`src/rtl/bch63_56_serial_encoder.sv`:
```
// Systematic serial BCH(63,56) encoder: passes 56 message bits through, then
// shifts out the 7 parity bits of the division by g(x) = x^7 + x^6 + x^2 + 1.
module bch63_56_serial_encoder #(
  parameter int         N     = 63,
  parameter int         K     = 56,
  parameter logic [6:0] GMASK = 7'b1000101
) (
  input  logic clk,
  input  logic rst,
  input  logic in_valid,
  input  logic in_bit,
  output logic in_ready,
  output logic out_valid,
  output logic out_bit,
  output logic out_sop,
  output logic out_eop,
  input  logic out_ready
);

  typedef enum logic {
    MSG,
    PAR
  } state_e;

  state_e     state_q, state_d;
  logic [6:0] r_q, r_d;
  logic [5:0] cnt_q, cnt_d;
  logic       out_valid_q, out_valid_d;
  logic       out_bit_q, out_bit_d;
  logic       out_sop_q, out_sop_d;
  logic       out_eop_q, out_eop_d;

  logic slot_free;
  logic accept;
  logic fb;

  assign slot_free = !out_valid_q || out_ready;
  assign in_ready  = (state_q == MSG) && slot_free && !rst;
  assign accept    = in_valid && in_ready;
  // Feedback of the remainder LFSR: incoming coefficient plus the x^6 term shifted out.
  assign fb        = in_bit ^ r_q[6];

  always_comb begin
    // NOTE: every _d defaults to its _q first so no path leaves a signal unassigned (no latch).
    state_d     = state_q;
    r_d         = r_q;
    cnt_d       = cnt_q;
    out_valid_d = out_valid_q;
    out_bit_d   = out_bit_q;
    out_sop_d   = out_sop_q;
    out_eop_d   = out_eop_q;

    if (slot_free) begin
      unique case (state_q)
        MSG: begin
          if (accept) begin
            out_bit_d   = in_bit;
            out_valid_d = 1'b1;
            out_sop_d   = (cnt_q == 6'd0);
            out_eop_d   = 1'b0;
            r_d         = {r_q[5:0], 1'b0} ^ (fb ? GMASK : 7'd0);
            cnt_d       = cnt_q + 6'd1;
            if (cnt_q == 6'(K - 1)) state_d = PAR;
          end else begin
            out_valid_d = 1'b0;
          end
        end
        PAR: begin
          out_bit_d   = r_q[6];
          out_valid_d = 1'b1;
          out_sop_d   = 1'b0;
          out_eop_d   = (cnt_q == 6'(N - 1));
          r_d         = {r_q[5:0], 1'b0};
          cnt_d       = cnt_q + 6'd1;
          if (cnt_q == 6'(N - 1)) begin
            cnt_d   = 6'd0;
            r_d     = 7'd0;
            state_d = MSG;
          end
        end
        default: state_d = MSG;
      endcase
    end
  end

  // NOTE: state registers use non-blocking assignments so all flops update together at the edge.
  always_ff @(posedge clk) begin
    if (rst) begin
      state_q     <= MSG;
      r_q         <= 7'd0;
      cnt_q       <= 6'd0;
      out_valid_q <= 1'b0;
      out_bit_q   <= 1'b0;
      out_sop_q   <= 1'b0;
      out_eop_q   <= 1'b0;
    end else begin
      state_q     <= state_d;
      r_q         <= r_d;
      cnt_q       <= cnt_d;
      out_valid_q <= out_valid_d;
      out_bit_q   <= out_bit_d;
      out_sop_q   <= out_sop_d;
      out_eop_q   <= out_eop_d;
    end
  end

  assign out_valid = out_valid_q;
  assign out_bit   = out_bit_q;
  assign out_sop   = out_sop_q;
  assign out_eop   = out_eop_q;

endmodule

```
`config.mk`:
```
export PLATFORM = asap7
export DESIGN_NAME = bch63_56_serial_encoder
export DESIGN_NICKNAME = d
export VERILOG_FILES = /design/src/rtl/bch63_56_serial_encoder.sv
export SDC_FILE = /design/constraint.sdc
export NUM_CORES = 1
export LEC_CHECK = 0
export BUFFER_PORTS_ARGS = -buffer_cell BUFx4_ASAP7_75t_R
export CORE_ASPECT_RATIO = 0.75
export CORE_UTILIZATION = 55
export CORNER = TC
export CTS_CLUSTER_DIAMETER = 10
export DETAILED_ROUTE_END_ITERATION = 10
export PLACE_DENSITY_LB_ADDON = 0.1
export SLEW_MARGIN = 20
export SYNTH_ARGS = -nofsm -noshare
export SYNTH_HDL_FRONTEND = slang
export SYNTH_SLANG_ARGS = --single-unit
export TNS_END_PERCENT = 10
```
`constraint.sdc`:
```
# times in ps, capacitances in fF
create_clock -name clk -period 260 [get_ports clk]
set_input_delay 26 -clock clk [delete_from_list [all_inputs] [get_ports clk]]
set_output_delay 26 -clock clk [all_outputs]
set_load 10 [all_outputs]
```
`asap7_excerpts/config.mk`:
```
# Some lines of asap7/config.mk
# The design's config.mk overrides what is set with ?=.
export DONT_USE_CELLS          = *x1p*_ASAP7* *xp*_ASAP7*
export DONT_USE_CELLS          += SDF* ICG*
export MIN_ROUTING_LAYER       ?= M2
export MIN_CLK_ROUTING_LAYER   ?= M4
export MAX_ROUTING_LAYER       ?= M7
```
`asap7_excerpts/tech.lef`:
```
# Some lines of asap7/lef/asap7_tech_1x_201209.lef
LAYER M1
  TYPE ROUTING ;
  DIRECTION VERTICAL ;
  PITCH 0.036 ;
  WIDTH 0.018 ;
END M1
LAYER M2
  TYPE ROUTING ;
  DIRECTION HORIZONTAL ;
  WIDTH 0.018 ;
  PITCH 0.045 0.036 ;
END M2
LAYER M3
  TYPE ROUTING ;
  DIRECTION VERTICAL ;
  PITCH 0.036 ;
  WIDTH 0.018 ;
END M3
LAYER M4
  TYPE ROUTING ;
  DIRECTION HORIZONTAL ;
  PITCH 0.048 ;
  WIDTH 0.024 ;
END M4
LAYER M5
  TYPE ROUTING ;
  DIRECTION VERTICAL ;
  PITCH 0.048 ;
  WIDTH 0.024 ;
END M5
LAYER M6
  TYPE ROUTING ;
  DIRECTION HORIZONTAL ;
  PITCH 0.064 ;
  WIDTH 0.032 ;
END M6
LAYER M7
  TYPE ROUTING ;
  DIRECTION VERTICAL ;
  PITCH 0.064 ;
  WIDTH 0.032 ;
  TYPE ROUTING ;
  DIRECTION VERTICAL ;
END M7
# Some lines of asap7/lef/asap7sc7p5t_28_R_1x_220121a.lef
SITE asap7sc7p5t
  CLASS CORE ;
  SIZE 0.054 BY 0.270 ;
END asap7sc7p5t
```
`asap7_excerpts/setRC.tcl`:
```
# Some lines of asap7/setRC.tcl
# Resistance in kohm and capacitance in fF, per um of wire. Final timing uses extracted values instead.
set_layer_rc -layer M2 -resistance 4.62311E-02 -capacitance 1.84542E-01
set_layer_rc -layer M3 -resistance 3.63251E-02 -capacitance 1.53955E-01
set_layer_rc -layer M4 -resistance 2.03083E-02 -capacitance 1.89434E-01
set_layer_rc -layer M5 -resistance 1.93005E-02 -capacitance 1.71593E-01
set_layer_rc -layer M6 -resistance 1.18619E-02 -capacitance 1.76146E-01
set_layer_rc -layer M7 -resistance 1.25311E-02 -capacitance 1.47030E-01
set_wire_rc -signal -resistance 3.23151E-02 -capacitance 1.73323E-01
set_wire_rc -clock -resistance 5.13971E-02 -capacitance 1.44549E-01
```
`asap7_excerpts/cells.lib`:
```
/* Excerpt of the cell library that the flow read, with its values unchanged. It holds, for a
   selection of cell families, the type with the most total area after synthesis of run 1. It also
   covers part of the worst setup path after layout of run 1. Some of that path's arcs have their
   delay table, in full. All files have the units and conditions of the first. Other cells,
   attributes and tables are omitted. */
/* asap7/lib/NLDM/asap7sc7p5t_AO_RVT_TT_nldm_211120.lib.gz */
library (asap7sc7p5t_AO_RVT_TT_nldm_211120) {
  delay_model : table_lookup;
  capacitive_load_unit (1,ff);
  leakage_power_unit : "1pW";
  time_unit : "1ps";
  voltage_unit : "1V";
  input_threshold_pct_fall : 50;
  input_threshold_pct_rise : 50;
  nom_temperature : 25;
  nom_voltage : 0.7;
  output_threshold_pct_fall : 50;
  output_threshold_pct_rise : 50;
  slew_lower_threshold_pct_fall : 10;
  slew_lower_threshold_pct_rise : 10;
  slew_upper_threshold_pct_fall : 90;
  slew_upper_threshold_pct_rise : 90;
  operating_conditions (PVT_0P7V_25C) {
    process : 1;
    temperature : 25;
    voltage : 0.7;
  }
  cell (AOI221x1_ASAP7_75t_R) {
    area : 0.20412;
    leakage_power () {
      value : 109.734;
    }
    pin (Y) {
      direction : output;
      function : "(!A1 * !B1 * !C) + (!A1 * !B2 * !C) + (!A2 * !B1 * !C) + (!A2 * !B2 * !C)";
      max_capacitance : 46.08;
    }
    pin (A1) {
      direction : input;
      capacitance : 0.882277;
    }
    pin (A2) {
      direction : input;
      capacitance : 0.835462;
    }
    pin (B1) {
      direction : input;
      capacitance : 0.88196;
    }
    pin (B2) {
      direction : input;
      capacitance : 0.841105;
    }
    pin (C) {
      direction : input;
      capacitance : 0.869254;
    }
  }
}
/* asap7/lib/NLDM/asap7sc7p5t_INVBUF_RVT_TT_nldm_220122.lib.gz */
library (asap7sc7p5t_INVBUF_RVT_TT_nldm_211120) {
  lu_table_template (delay_template_7x7_x1) {
    variable_1 : input_net_transition;
    variable_2 : total_output_net_capacitance;
  }
  cell (BUFx4_ASAP7_75t_R) {
    area : 0.10206;
    pin (Y) {
      direction : output;
      function : "A";
      max_capacitance : 184.32;
      timing () {
        related_pin : "A";
        timing_sense : positive_unate;
        timing_type : combinational;
        cell_rise (delay_template_7x7_x1) {
          index_1 ("5, 10, 20, 40, 80, 160, 320");
          index_2 ("2.88, 5.76, 11.52, 23.04, 46.08, 92.16, 184.32");
          values ( \
            "23.7587, 27.5835, 34.109, 46.0553, 69.2477, 115.287, 207.132", \
            "25.4088, 29.4016, 35.8348, 47.7925, 71.0026, 117.017, 208.998", \
            "28.9771, 32.7854, 39.2986, 51.2578, 74.4463, 120.468, 212.361", \
            "35.6106, 39.4194, 45.9622, 57.8366, 80.9503, 126.823, 218.753", \
            "45.6689, 49.6695, 56.3117, 68.2579, 91.2404, 137.248, 229.125", \
            "59.2667, 63.6185, 70.3686, 82.6114, 105.562, 151.419, 242.973", \
            "76.7032, 81.6944, 89.2514, 101.57, 124.54, 170.265, 262.29" \
          );
        }
      }
    }
    pin (A) {
      direction : input;
      capacitance : 0.538751;
    }
  }
  cell (BUFx6f_ASAP7_75t_R) {
    area : 0.1458;
    leakage_power () {
      value : 409.272;
    }
    pin (Y) {
      direction : output;
      function : "A";
      max_capacitance : 184.32;
    }
    pin (A) {
      direction : input;
      capacitance : 1.20287;
    }
  }
}
/* asap7/lib/NLDM/asap7sc7p5t_OA_RVT_TT_nldm_211120.lib.gz */
library (asap7sc7p5t_OA_RVT_TT_nldm_211120) {
  cell (OA211x2_ASAP7_75t_R) {
    area : 0.11664;
    leakage_power () {
      value : 158.446;
    }
    pin (Y) {
      direction : output;
      function : "(A1 * B * C) + (A2 * B * C)";
      max_capacitance : 92.16;
    }
    pin (A1) {
      direction : input;
      capacitance : 0.488092;
    }
    pin (A2) {
      direction : input;
      capacitance : 0.516908;
    }
    pin (B) {
      direction : input;
      capacitance : 0.393812;
    }
    pin (C) {
      direction : input;
      capacitance : 0.404454;
    }
  }
}
/* asap7/lib/NLDM/asap7sc7p5t_SEQ_RVT_TT_nldm_220123.lib */
library (asap7sc7p5t_SEQ_RVT_TT_nldm_220123) {
  cell (DFFHQNx1_ASAP7_75t_R) {
    area : 0.2916;
    leakage_power () {
      value : 229.737;
    }
    pin (QN) {
      direction : output;
      function : "IQN";
      max_capacitance : 46.08;
    }
    pin (CLK) {
      direction : input;
      capacitance : 0.474736;
    }
    pin (D) {
      direction : input;
      capacitance : 0.558822;
    }
    ff (IQN,IQNN) {
      clocked_on : "CLK";
      next_state : "!D";
    }
  }
}
/* asap7/lib/NLDM/asap7sc7p5t_SIMPLE_RVT_TT_nldm_211120.lib.gz */
library (asap7sc7p5t_SIMPLE_RVT_TT_nldm_211120) {
  lu_table_template (delay_template_7x7_x1) {
    variable_1 : input_net_transition;
    variable_2 : total_output_net_capacitance;
  }
  cell (AND3x1_ASAP7_75t_R) {
    area : 0.08748;
    pin (Y) {
      direction : output;
      function : "(A * B * C)";
      max_capacitance : 46.08;
      timing () {
        related_pin : "C";
        timing_sense : positive_unate;
        timing_type : combinational;
        cell_rise (delay_template_7x7_x1) {
          index_1 ("5, 10, 20, 40, 80, 160, 320");
          index_2 ("0.72, 1.44, 2.88, 5.76, 11.52, 23.04, 46.08");
          values ( \
            "23.3016, 27.0503, 33.5195, 45.324, 68.1895, 113.614, 204.341", \
            "24.2844, 28.0267, 34.4878, 46.3021, 69.1707, 114.61, 205.326", \
            "26.0358, 29.7683, 36.2138, 48.0218, 70.8849, 116.319, 207.043", \
            "28.9377, 32.7618, 39.3041, 51.1692, 74.0579, 119.489, 210.214", \
            "33.3822, 37.2865, 43.9505, 56.0574, 79.0223, 124.483, 215.224", \
            "39.6781, 43.7865, 50.6245, 62.7533, 85.8418, 131.498, 222.377", \
            "48.1156, 52.6303, 59.9047, 72.4038, 95.6326, 141.312, 232.267" \
          );
        }
      }
    }
    pin (A) {
      direction : input;
      capacitance : 0.589755;
    }
    pin (B) {
      direction : input;
      capacitance : 0.553015;
    }
    pin (C) {
      direction : input;
      capacitance : 0.55229;
    }
  }
  cell (OR2x6_ASAP7_75t_R) {
    area : 0.17496;
    pin (Y) {
      direction : output;
      function : "(A) + (B)";
      max_capacitance : 184.32;
      timing () {
        related_pin : "A";
        timing_sense : positive_unate;
        timing_type : combinational;
        cell_rise (delay_template_7x7_x1) {
          index_1 ("5, 10, 20, 40, 80, 160, 320");
          index_2 ("2.88, 5.76, 11.52, 23.04, 46.08, 92.16, 184.32");
          values ( \
            "19.2112, 21.8985, 26.4452, 34.5963, 50.2413, 81.1478, 142.826", \
            "20.8617, 23.5441, 28.0828, 36.2492, 51.8916, 82.8105, 144.505", \
            "24.3904, 27.0488, 31.5485, 39.7048, 55.3347, 86.2649, 147.947", \
            "30.6168, 33.3015, 37.7985, 45.9777, 61.668, 92.526, 154.28", \
            "39.1408, 42.0123, 46.6929, 54.9367, 70.6264, 101.566, 163.192", \
            "50.94, 54.1056, 59.0896, 67.5129, 83.1278, 113.905, 175.714", \
            "66.2644, 69.9867, 75.5844, 84.4105, 100.115, 130.915, 192.598" \
          );
        }
      }
    }
    pin (A) {
      direction : input;
      capacitance : 1.01676;
    }
    pin (B) {
      direction : input;
      capacitance : 1.00292;
    }
  }
  cell (OR3x1_ASAP7_75t_R) {
    area : 0.08748;
    leakage_power () {
      value : 98.7865;
    }
    pin (Y) {
      direction : output;
      function : "(A) + (B) + (C)";
      max_capacitance : 46.08;
    }
    pin (A) {
      direction : input;
      capacitance : 0.591509;
    }
    pin (B) {
      direction : input;
      capacitance : 0.553062;
    }
    pin (C) {
      direction : input;
      capacitance : 0.553348;
    }
  }
}
```
-- Yosys cells after proc, flatten, opt, wreduce, memory -nomap -nowiden
Index checks and enable logic that the tools add are counted.
- logic and storage cells: 41
- memory bits (read-only): 0
- output and inout port bits: 5
- latch bits: 0
- memories: 0
- flip-flop bits (word level): 18
- memory bits (writable): 0
- input bits: 5
- eq/ne operators: 3
- $add $sub $neg: 1
- multiply operators: 0
- divide/modulo/power cells: 0
- muxes and demuxes: 19
- reduce and logical (&&, ||, !) cells: 8
- order comparisons: 0
- bitwise logic cells: 3
- shifts and indexed selects: 0
- operators by type and width (cell ; count):
    $mux W7 ; 3
    $pmux W7 S2 ; 1
    $eq A6 B6 Y1 const B ; 2
    $mux W6 ; 2
    $pmux W6 S2 ; 1
    $pmux W1 S2 ; 5
    $mux W1 ; 7
    $xor A7 B7 Y7 ; 1
    $add A6 B1 Y6 const B ; 1
    $logic_not A6 Y1 ; 1
    $logic_and A1 B1 Y1 ; 3
    $logic_not A1 Y1 ; 2
    $ne A2 B2 Y1 const B ; 1
    $reduce_and A2 Y1 ; 1
    $logic_or A1 B1 Y1 ; 1
    $not A1 Y1 ; 1
    $xor A1 B1 Y1 ; 1

-- Longest topological paths before layout
Gate-level depths: netlist of run 1.
- word-level depth: 7
- depth in mapped cells: 6
- gate-level depth less buffers: 4

-- Worst setup path before layout of run 1
No wires, ideal clock.
- kind: reg-to-reg
- from: register cnt_q[2]
- to: register r_q[1]
- period minus slack after synthesis: 229.6 ps
- data required time: 238.4 ps
- cell stages (with the launch flop): 6
- path slack: 30.4 ps
- setup time: 21.6 ps
- data arrival time: 208.0 ps
- buffers on the path: 1
- cells stage by stage: DFFHQNx1 NOR3x2 AND5x2 BUFx6f OR4x1 AOI21x1
- cells in the longest elaborated chain, start to end: 3
- RTL lines (what ; line ; RTL):
    start, declared ; 27 ; logic [5:0] cnt_q, cnt_d;
    start signal, assigned ; 99 ; cnt_q <= cnt_d;
    $eq A6 B6 Y1 ; 75 ; if (cnt_q == 6'(N - 1)) begin
    $mux W7 ; 75 ;
    $pmux W7 S2 ; 54 ; unique case (state_q)
    end signal, assigned ; 98 ; r_q <= r_d;
    end, declared ; 26 ; logic [6:0] r_q, r_d;
Every way passes these cells.
A chain may end at the register's enable or synchronous reset.

-- Worst setup path in the final report of run 1
- from: register out_valid_q, in the netlist out_valid
- to: output in_ready
- cells in the longest elaborated chain, start to end: 4
- RTL lines (what ; line ; RTL):
    start, declared ; 28 ; logic out_valid_q, out_valid_d;
    start signal, assigned ; 100 ; out_valid_q <= out_valid_d;
    $logic_not A1 Y1 ; 37 ; assign slot_free = !out_valid_q || out_ready;
    $logic_or A1 B1 Y1 ; 37 ;
    $logic_and A1 B1 Y1 (2 in a row) ; 38 ; assign in_ready = (state_q == MSG) && slot_free && !rst;
    end, declared ; 12 ; output logic in_ready,
Every way passes these cells.

-- The excerpt's cells in the synthesized netlist of run 1
- instances and area (cell ; count ; area (um^2)):
    DFFHQNx1 ; 18 ; 5.249
    AOI221x1 ; 4 ; 0.816
    OA211x2 ; 7 ; 0.816
    BUFx6f ; 5 ; 0.729
    OR3x1 ; 8 ; 0.700
    AND3x1 ; 6 ; 0.525
    types not in the excerpt (23) ; 64 ; 6.459
    all cells ; 112 ; 15.294

-- Slew, load and delay along the final worst setup path of run 1
Extracted parasitics: loads include the wires, and delays are computed at the effective capacitance, not at the whole load.
- kind: reg-to-output
- clock arrival at the launching flip-flop: 46.1 ps
- arc by arc (cell ; pins ; transitions ; input wire delay (ps) ; slew at the input (ps) ; load (fF) ; arc delay (ps) ; output arrival (ps)):
    DFFHQNx1 ; CLK to QN ; rise to rise ; 0.0 ; 32.9 ; 3.57 ; 71.2 ; 117.4
    OR2x6 ; A to Y ; rise to rise ; 0.3 ; 43.8 ; 14.03 ; 39.3 ; 157.0
    AND3x1 ; C to Y ; rise to rise ; 2.5 ; 29.5 ; 0.59 ; 26.7 ; 186.3
    BUFx4 ; A to Y ; rise to rise ; 0.0 ; 11.8 ; 10.13 ; 34.4 ; 220.7
- data arrival time: 221.6 ps
- data required time: 234.0 ps
- path slack: 12.4 ps

==> metrics.txt, run 1 <==
status completed; final period demand of the worst path 248 ps; reg-to-reg slack, setup roughly 24 ps; GPL Wtd Cong roughly 0.47; Num CTS Buffers 3; leakage power approximately 14 nW; Wirelength per Cell 1.64 um; Power per Cell Area 9110 nW/um^2; post-synthesis adder-cell area fraction 0; top-area cell type share of the netlist area 0.343; Mapped Avg Cell Area about 0.14 sq um; main combinational cell family by area after synthesis compound AO/OA/AOI/OAI gates; total wire length about 250 um; Seq/Total Area, Yosys 0.343; Clock Sinks 18; Final Total Pwr ~0.15 mW; Sw Pwr between 0.04 and 0.05 mW; Rel. slew slack 0.785; Final #Nets between 100 and 150; synth cell count leaders DFFHQNx1, INVx1, OR3x1, AO21x1, OA211x2; VDD IR max between 0.002 and 0.0025 V; Synth Instances between 100 and 150; final hold slack around 13 ps; Core Area about 26 sq um; Routed Antenna Nets 0; CTS tree done; Worst-Margin Slew 68.9 ps; area added between synthesis and finish 9.54%; ys async rst share 0; CP max-delay cell DFFHQNx1; die height around 6.6 um; max incr delay on CP ~70 ps; Int Power approximately 0.11 mW; DRT Pass-1 Iters 4; FP Rows 16; simple-gate portion of the synthesized area 0.248; post-synthesis compound-gate area fraction 0.293; WP data arrival between 200 and 250 ps; PortBufs 9; first-pass GRT wire length ~410 um; # DRC 0; DIE AREA between 50 and 60 sq um; switch share 0.293; Die Span X ~8 um; post-synthesis xor/xnor area fraction 0.0105; clock tree root buffer cell BUFx2; pin count of the biggest net entering global routing 20; vias ~1,000; CP required between 200 and 250 ps; worst skew pair latency 46 ps; share of layout cells above drive strength 1 0.311; crit path launch type register; unrepaired setup endpoints after global routing no; Longest Clk Path Bufs 2; Yosys cell types 29; gr usage total 0.0614; vias in the first global route a little over 900; Hold Path Class input pin to register; ys flop type DFFHQNx1; number of synthesized register bits 18; detailed placer's ending HPWL 173 um; Ant. Diodes 0; yosys warns 1; IO Count 10; CTS clock-pin slew for the worst setup and hold paths roughly 33 ps; dpl cell area ~16 sq um; DRT iter0 DRCs 18; fmax between 4 and 5 GHz; combinational share of power 0.181; clk_skew 4.86 ps; crit path max fanout 19; Finished Cell Area approximately 17 sq um; Final Cycle Share 0.952; Area contributors post-synth DFFHQNx1, AOI221x1, OA211x2; Post-Syn Area 15.3 sq um; final hold vios 0; postcts setup bufs 0; Initial Util 0.585; critical path endpoint category output pin; Crit Path Class register to output pin; Clock Power Share 0.246; # setup viols final 0; gr ovfl total 0; setup_tns 0 ps; syn nets between 100 and 150; CTS H-tree depth 1; Sequential Power Share 0.573; MaxCap Viol Count 0; Max Slew Vio Count 0; cell taking the most area after synthesis DFFHQNx1; most common cell in the netlist DFFHQNx1; final core occ 0.641; critical path cell sequence OR2x6 -> AND3x1 -> BUFx4; DR vias/cell between 6 and 7
[worst paths after layout]
path	from	end	depth (start not counted)
setup / recovery	out_valid$_SDFFE_PP0P_	in_ready	3
hold / removal	rst	out_valid$_SDFFE_PP0P_	3
hold reg to reg	out_bit$_SDFFE_PP0P_	out_bit$_SDFFE_PP0P_	1
setup reg to reg	cnt_q[2]$_SDFFE_PP0P_	state_q$_SDFFE_PP0P_	4
[metal layers]
metal,vias up,part of all wire,wire [um],track usage
M1,419,-,-,-
M2,562,0.42,105,0.155
M3,55,0.46,113,0.104
M4,9,0.093,23,0.0239
M5,0,0.024,6,0.0178
M6,0,0,0,0
M7,-,0,0,0
[power groups by stage]
stage               Sequential, mW  Clock, mW  Combinational, mW
floorplan                   0.0907          0             0.0230
global placement            0.0910          0             0.0272
detailed placement          0.0910          0             0.0271
CTS                         0.0875     0.0372             0.0274
global route                0.0877     0.0396             0.0286
finish                      0.0875     0.0375             0.0276
[cells by family after synthesis]
kind of cell,count (synthesis)
and+or+nand+nor,37
AOI/OAI and AO/OA,34
buffers and inverters,22
DFF,18
xor gates and xnor gates,1
[per-stage QoR]
stage | setup WS [ps] | std cells
final | 12.4 | 151
after global routing | 7.76 | 151
after CTS | 6.30 | 151
after detailed placement | 25.3 | 148
after global placement | 28.9 | 148
after floorplan | 30.3 | 112
[cell type report]
type / instances / area (sq um)
multi-input cells: 72 / 8.51
flip-flops and latches: 18 / 5.25
clock buffers: 3 / 0.219
fillers: 139 / 9.37
repair buffers: 11 / 1.09
inverters: 15 / 0.744
well taps: 32 / 0.933
[critical path: cells and delay by family, from the launching register on]
kind | cells | cell delay [ps]
buffers and inverters | 1 | 34
DFF | 1 | 71
and+or+nand+nor | 2 | 66
[state kept, by name (all words and copies together) (netlist names)]
register	cells
out_bit	1
out_eop	1
state_q	1
out_valid	1
cnt_q	6
r_q	7
out_sop	1
[cell usage in the layout, fill, tap and decap left out, drive strengths merged, types with 4 or more instances in the layout]
master  instances
DFFHQN         18
INV            15
BUF            14
OR3             8
AO21            8
OA211           7
AND3            6
AOI21           6
OR4             6
NAND2           5
AOI221          4
[repair_timing]
action                                 CTS  global route
setup endpoints to repair                1             1
hold buffers                             0             0
endpoints found under the hold margin    0             0
resized for setup                        1             1
No activity file was read; power rests on OpenSTA's default activity.
==> run 2, diff against run 1 <==
Settings changed: CELL_PAD_IN_SITES_DETAIL_PLACEMENT set to 1, CELL_PAD_IN_SITES_GLOBAL_PLACEMENT set to 1, CORE_UTILIZATION 55 to 47.
==> metrics.txt, run 2 (same netlist as run 1, synthesis figures left out) <==
CTS tree done (unchanged); clock tree root buffer cell BUFx2 (unchanged); CP max-delay cell DFFHQNx1 (unchanged); crit path max fanout 19 (unchanged); PortBufs 9 (unchanged); FP Rows 18 (was 16); leakage power 14.1 nW (unchanged); most frequent cells in the layout DFFHQNx1, INVx1, BUFx4 (unchanged); IO Count 10 (unchanged); final hold vios 0 (unchanged); CTS H-tree depth 1 (unchanged); DRT Pass-1 Iters 2 (was 4); Final Cycle Share 0.932 (was 0.952); placed cells 152 (was 148); DIE AREA 59.6 sq um (was 53.1 sq um); CP required 234 ps (about the same); Ant. Diodes 0 (unchanged); max reg flops 7 (unchanged); max incr delay on CP 70 ps (was 71 ps); Setup WS post-layout 17.7 ps (was 12.4 ps); # DRC 0 (unchanged); VDD IR max 0.00188 V (was 0.00203 V); vias in the first global route 978 (was 905); # setup viols final 0 (unchanged); GPL Wtd Cong 0.474 (was 0.470); Die Span X 8.59 um (was 8.09 um); vias 1,060 (was 1,045); fmax 4.13 GHz (was 4.04 GHz); Core Area 31.8 sq um (was 26.1 sq um); MaxCap Viol Count 0 (unchanged); die height 6.94 um (was 6.57 um); critical path endpoint category output pin (unchanged); WP data arrival 216 ps (was 222 ps); Longest Clk Path Bufs 2 (unchanged); worst path buffer plus inverter count 1 (unchanged); final hold slack 13.7 ps (was 13.2 ps); CTS Hold Bufs 0 (unchanged); Worst-Margin Slew 69.8 ps (was 68.9 ps); DRT iter0 DRCs 26 (was 18); Rel. slew slack 0.782 (was 0.785); Power per Cell Area 9000 nW/um^2 (was 9110 nW/um^2); pre-CTS WS 25.0 ps (was 25.3 ps); share of layout cells above drive strength 1 0.311 (unchanged); setup_tns 0 ps (unchanged); total wire length 275 um (was 248 um); commonest non-fill, non-tap cell in the layout DFFHQNx1 (unchanged); detailed placer's ending HPWL 195 um (was 173 um); gr usage total 0.0617 (was 0.0614); Largest delay share family, worst path flip-flops (unchanged); status completed (unchanged); Initial Util 0.482 (was 0.585); Most flops, register r_q (unchanged); Num CTS Buffers 3 (unchanged); biggest regs r_q x7, cnt_q x6 (unchanged); postcts setup bufs 0 (unchanged); critical path cell sequence OR2x6 -> AND3x1 -> BUFx4 (unchanged); Hold Path Class input pin to register (unchanged); Wirelength per Cell 1.77 um (was 1.64 um); Post-Layout Cell Count 155 (was 151); final period demand of the worst path 242 ps (was 248 ps); CTS clock-pin slew for the worst setup and hold paths 30 ps (was 33 ps); crit path launch type register (unchanged); # fillers 210 (was 139); Final #Nets 126 (unchanged); clk_skew 3.65 ps (was 4.86 ps); unrepaired setup endpoints after global routing no (unchanged); worst skew pair latency 45 ps (was 46 ps); gr ovfl total 0 (unchanged); Clock Sinks 18 (unchanged); DR vias/cell 6.84 (was 6.92); pin count of the biggest net entering global routing 20 (unchanged); area added between synthesis and finish 10.3% (was 9.54%); first-pass GRT wire length 479 um (was 408 um); Routed Antenna Nets 0 (unchanged); Max Slew Vio Count 0 (unchanged); Crit Path Class register to output pin (unchanged)
==> run 2: cell counts in the layout (fill, tap and decap cells not counted) <==
Identical to the previous run, type by type.
==> run 2: per-stage QoR <==
stage,power [mW],cell area (sq um),util
2_1_floorplan,0.114,15.3,-
3_3_place_gp,0.118,16.6,0.522
3_5_place_dp,0.118,16.6,0.522
4_1_cts,0.152,16.8,0.529
5_1_grt,0.157,16.9,0.531
6_report,0.152,16.9,0.531
==> run 2: what timing repair did <==
item / CTS / global route
setup endpoints to repair: 1 / 1
resized for setup: 1 / 1
pin swaps: 0 / 0
==> run 2: path summary, 6_finish.rpt <==
path                                                to              startpoint  cells after the start  slack [ps]
worst min-delay path            out_valid$_SDFFE_PP0P_                     rst                      3          14
worst max-delay path                          in_ready  out_valid$_SDFFE_PP0P_                      3          18
worst max register to register    state_q$_SDFFE_PP0P_   cnt_q[2]$_SDFFE_PP0P_                      4          22
worst min register to register    out_bit$_SDFFE_PP0P_    out_bit$_SDFFE_PP0P_                      1          59
==> run 2: final cells by class <==
| class | count | area [sq um] | area share |
|---|---|---|---|
| multi-input combinational | 72 | 8.51 | 0.505 |
| sequential | 18 | 5.25 | 0.311 |
| timing repair buffer | 11 | 1.09 | 0.0648 |
| tap | 36 | 1.05 | 0.0622 |
| inverter | 15 | 0.744 | 0.0441 |
| clock buffer | 3 | 0.219 | 0.0130 |
==> run 2: report_power, final <==
part / switching [mW] / internal (mW)
logic: 0.0167 / 0.0110
registers: 0.00272 / 0.0848
clock network: 0.0246 / 0.0121
==> run 2: tightest hold or removal path, stage by stage <==
cell and delay, ps:
BUFx4 22, INVx4 9, AND2x2 20
==> run 2: layer usage <==
layer	routed length, um	vias to the layer above	track usage
M7	0	-	0
M6	0	0	0
M4	14	7	0.0209
M3	119	31	0.107
M1	-	418	-
M2	135	604	0.158
M5	5	0	0.0168
==> run 3, diff against run 2 <==
Settings changed: ABC_AREA set to 1, CORE_UTILIZATION 47 to 46.
==> metrics.txt, run 3 <==
worst skew pair latency 46 ps (was 45 ps); vias in the first global route 1,167 (was 978); Synth Instances 139 (was 112); Seq/Total Area, Yosys 0.314 (was 0.343); vias 1,135 (was 1,060); ys flop type DFFHQNx1 (unchanged); critical path endpoint category output pin (unchanged); Worst-Margin Slew 72.4 ps (was 69.8 ps); DR vias/cell 5.70 (was 6.84); critical path cell sequence INVx2 -> BUFx3 -> NOR2x1 -> NAND2x1 -> INVx1 -> BUFx4 (was OR2x6 -> AND3x1 -> BUFx4); total wire length 307 um (was 275 um); CP required 234 ps (about the same); biggest regs r_q x7, cnt_q x6 (unchanged); crit path max fanout 4 (was 19); synth cell count leaders NOR2x1, NAND2x1, DFFHQNx1, AOI21x1, INVx1 (was DFFHQNx1, INVx1, OR3x1, AO21x1, OA211x2); Core Area 35.5 sq um (was 31.8 sq um); Final Cycle Share 0.952 (was 0.932); crit path launch type register (unchanged); fmax 4.04 GHz (was 4.13 GHz); CP max-delay cell DFFHQNx1 (unchanged); Sequential Power Share 0.511 (was 0.576); cell taking the most area after synthesis DFFHQNx1 (unchanged); WP data arrival 222 ps (was 216 ps); critical path launch point state_q$_SDFFE_PP0P_ (was out_valid$_SDFFE_PP0P_); share of layout cells above drive strength 1 0.248 (was 0.311); r2r endpoint r_q[4]$_SDFFE_PP0P_ (was state_q$_SDFFE_PP0P_); crit path to in_ready (unchanged); Max Slew Vio Count 0 (unchanged); gr ovfl total 0 (unchanged); Final Total Pwr 0.171 mW (was 0.152 mW); HP Start rst (unchanged); switch share 0.309 (was 0.289); Power per Cell Area 8650 nW/um^2 (was 9000 nW/um^2); DIE AREA 64.6 sq um (was 59.6 sq um); clk_skew 3.69 ps (was 3.65 ps); Wirelength per Cell 1.54 um (was 1.77 um); combinational share of power 0.226 (was 0.182); DRT iter0 DRCs 10 (was 26); max reg flops 7 (unchanged); reg-to-reg slack, setup 17 ps (was 22 ps); unrepaired setup endpoints after global routing no (unchanged); Routed Antenna Nets 0 (unchanged); detailed placer's ending HPWL 242 um (was 195 um); most common cell in the netlist NOR2x1 (was DFFHQNx1); DRT Pass-1 Iters 2 (unchanged); CTS H-tree depth 1 (unchanged); PortBufs 9 (unchanged); # DRC 0 (unchanged); Ant. Diodes 0 (unchanged); FF-to-FF path depth 8 (was 4); Sw Pwr 0.0529 mW (was 0.0440 mW); Rel. slew slack 0.774 (was 0.782); Clock Power Share 0.263 (was 0.241); number of synthesized register bits 18 (unchanged); IO Count 10 (unchanged); clock tree root buffer cell BUFx2 (unchanged); VDD IR max 0.00197 V (was 0.00188 V); Num CTS Buffers 3 (unchanged); ys async rst share 0 (unchanged); MaxCap Viol Count 0 (unchanged); Resized Gates After CTS 0 (was 1); Int Power 0.118 mW (was 0.108 mW); Area contributors post-synth DFFHQNx1, NOR2x1, AOI21x1 (was DFFHQNx1, AOI221x1, OA211x2); commonest non-fill, non-tap cell in the layout NOR2x1 (was DFFHQNx1); Mapped Avg Cell Area 0.120 sq um (was 0.137 sq um); top-area cell type share of the netlist area 0.314 (was 0.343); max incr delay on CP 63 ps (was 70 ps); CTS tree done (unchanged); CTS clock-pin slew for the worst setup and hold paths 32 ps (was 30 ps); die height 7.22 um (was 6.94 um); Final #Nets 167 (was 126); gr usage total 0.0669 (was 0.0617); setup_tns 0 ps (unchanged); status completed (unchanged); Initial Util 0.471 (was 0.482); Longest Clk Path Bufs 2 (unchanged); yosys warns 1 (unchanged); Hold Path Class input pin to register (unchanged); GPL Wtd Cong 0.492 (was 0.474); Post-Syn Area 16.7 sq um (was 15.3 sq um); first-pass GRT wire length 534 um (was 479 um); # setup viols final 0 (unchanged); Most flops, register r_q (unchanged); Yosys cell types 21 (was 29); Clock Sinks 18 (unchanged); area added between synthesis and finish 18.6% (was 10.3%); FP Rows 19 (was 18); leakage power 17.6 nW (was 14.1 nW); syn nets 144 (was 117); final period demand of the worst path 248 ps (was 242 ps); final hold vios 0 (unchanged); RR Startpoint cnt_q[0]$_SDFFE_PP0P_ (was cnt_q[2]$_SDFFE_PP0P_); pin count of the biggest net entering global routing 13 (was 20); Crit Path Class register to output pin (unchanged); Die Span X 8.96 um (was 8.59 um); most frequent cells in the layout NOR2x1, NAND2x1, DFFHQNx1 (was DFFHQNx1, INVx1, BUFx4)
run 3: logic make-up after synthesis:
group / count (synthesis) / synth area share
simple gates: 60 / 0.353
compound gates: 35 / 0.234
buf+inv: 25 / 0.0891
flops: 18 / 0.314
xor+xnor: 1 / 0.00961
run 3: cell type report:
class,instances,area [sq um]
fillers,285,15.7
inverters,20,0.948
flip-flops and latches,18,5.25
well taps,38,1.11
clock buffers,4,0.335
repair buffers,23,2.20
multi-input cells,96,9.96
run 3: worst min path at each step:
stage                                  to  slack [ps]  cells past startpoint
finish               out_bit$_SDFFE_PP0P_          18                      4
global route          r_q[0]$_SDFFE_PP0P_          18                      4
CTS                  out_bit$_SDFFE_PP0P_          17                      4
detailed placement   out_bit$_SDFFE_PP0P_          54                      1
global placement     out_bit$_SDFFE_PP0P_          53                      1
floorplan           cnt_q[1]$_SDFFE_PP0P_          42                      3
run 3: what timing repair did:
item | CTS | global route
hold buffers | 0 | 0
setup buffers | 0 | 1
endpoints found under the setup margin | 0 | 1
run 3: critical path: cells and delay by family, from the launching register on:
family	cells	cell delay (ps)
buffers and inverters	4	82
DFF	1	63
and+or+nand+nor	2	30
run 3: power groups by stage:
stage | Combinational [mW] | Sequential, mW | Clock [mW]
CTS | 0.0389 | 0.0875 | 0.0466
finish | 0.0386 | 0.0875 | 0.0451
floorplan | 0.0300 | 0.0914 | 0
detailed placement | 0.0388 | 0.0911 | 0
global route | 0.0404 | 0.0876 | 0.0491
global placement | 0.0384 | 0.0910 | 0
run 3: per-stage QoR:
| step | std cells | setup WS, ps | instance area, sq um | utilization | hold slack (ps) |
|---|---|---|---|---|---|
| 2_1_floorplan | 139 | 5.55 | 16.7 | - | 42.3 |
| 3_3_place_gp | 194 | 23.7 | 19.4 | 0.546 | 52.6 |
| 3_5_place_dp | 194 | 19.8 | 19.4 | 0.546 | 53.7 |
| 4_1_cts | 198 | 3.56 | 19.7 | 0.556 | 16.8 |
| 5_1_grt | 199 | 1.70 | 19.8 | 0.558 | 18.1 |
| 6_report | 199 | 12.4 | 19.8 | 0.558 | 18.3 |
run 3: routing by layer:
layer	part of all wire	wire, um	global-route usage
M2	0.44	135	0.155
M3	0.47	145	0.132
M4	0.068	21	0.0260
M5	0.013	4	0.0119
M6	0	0	0
M7	0	0	0
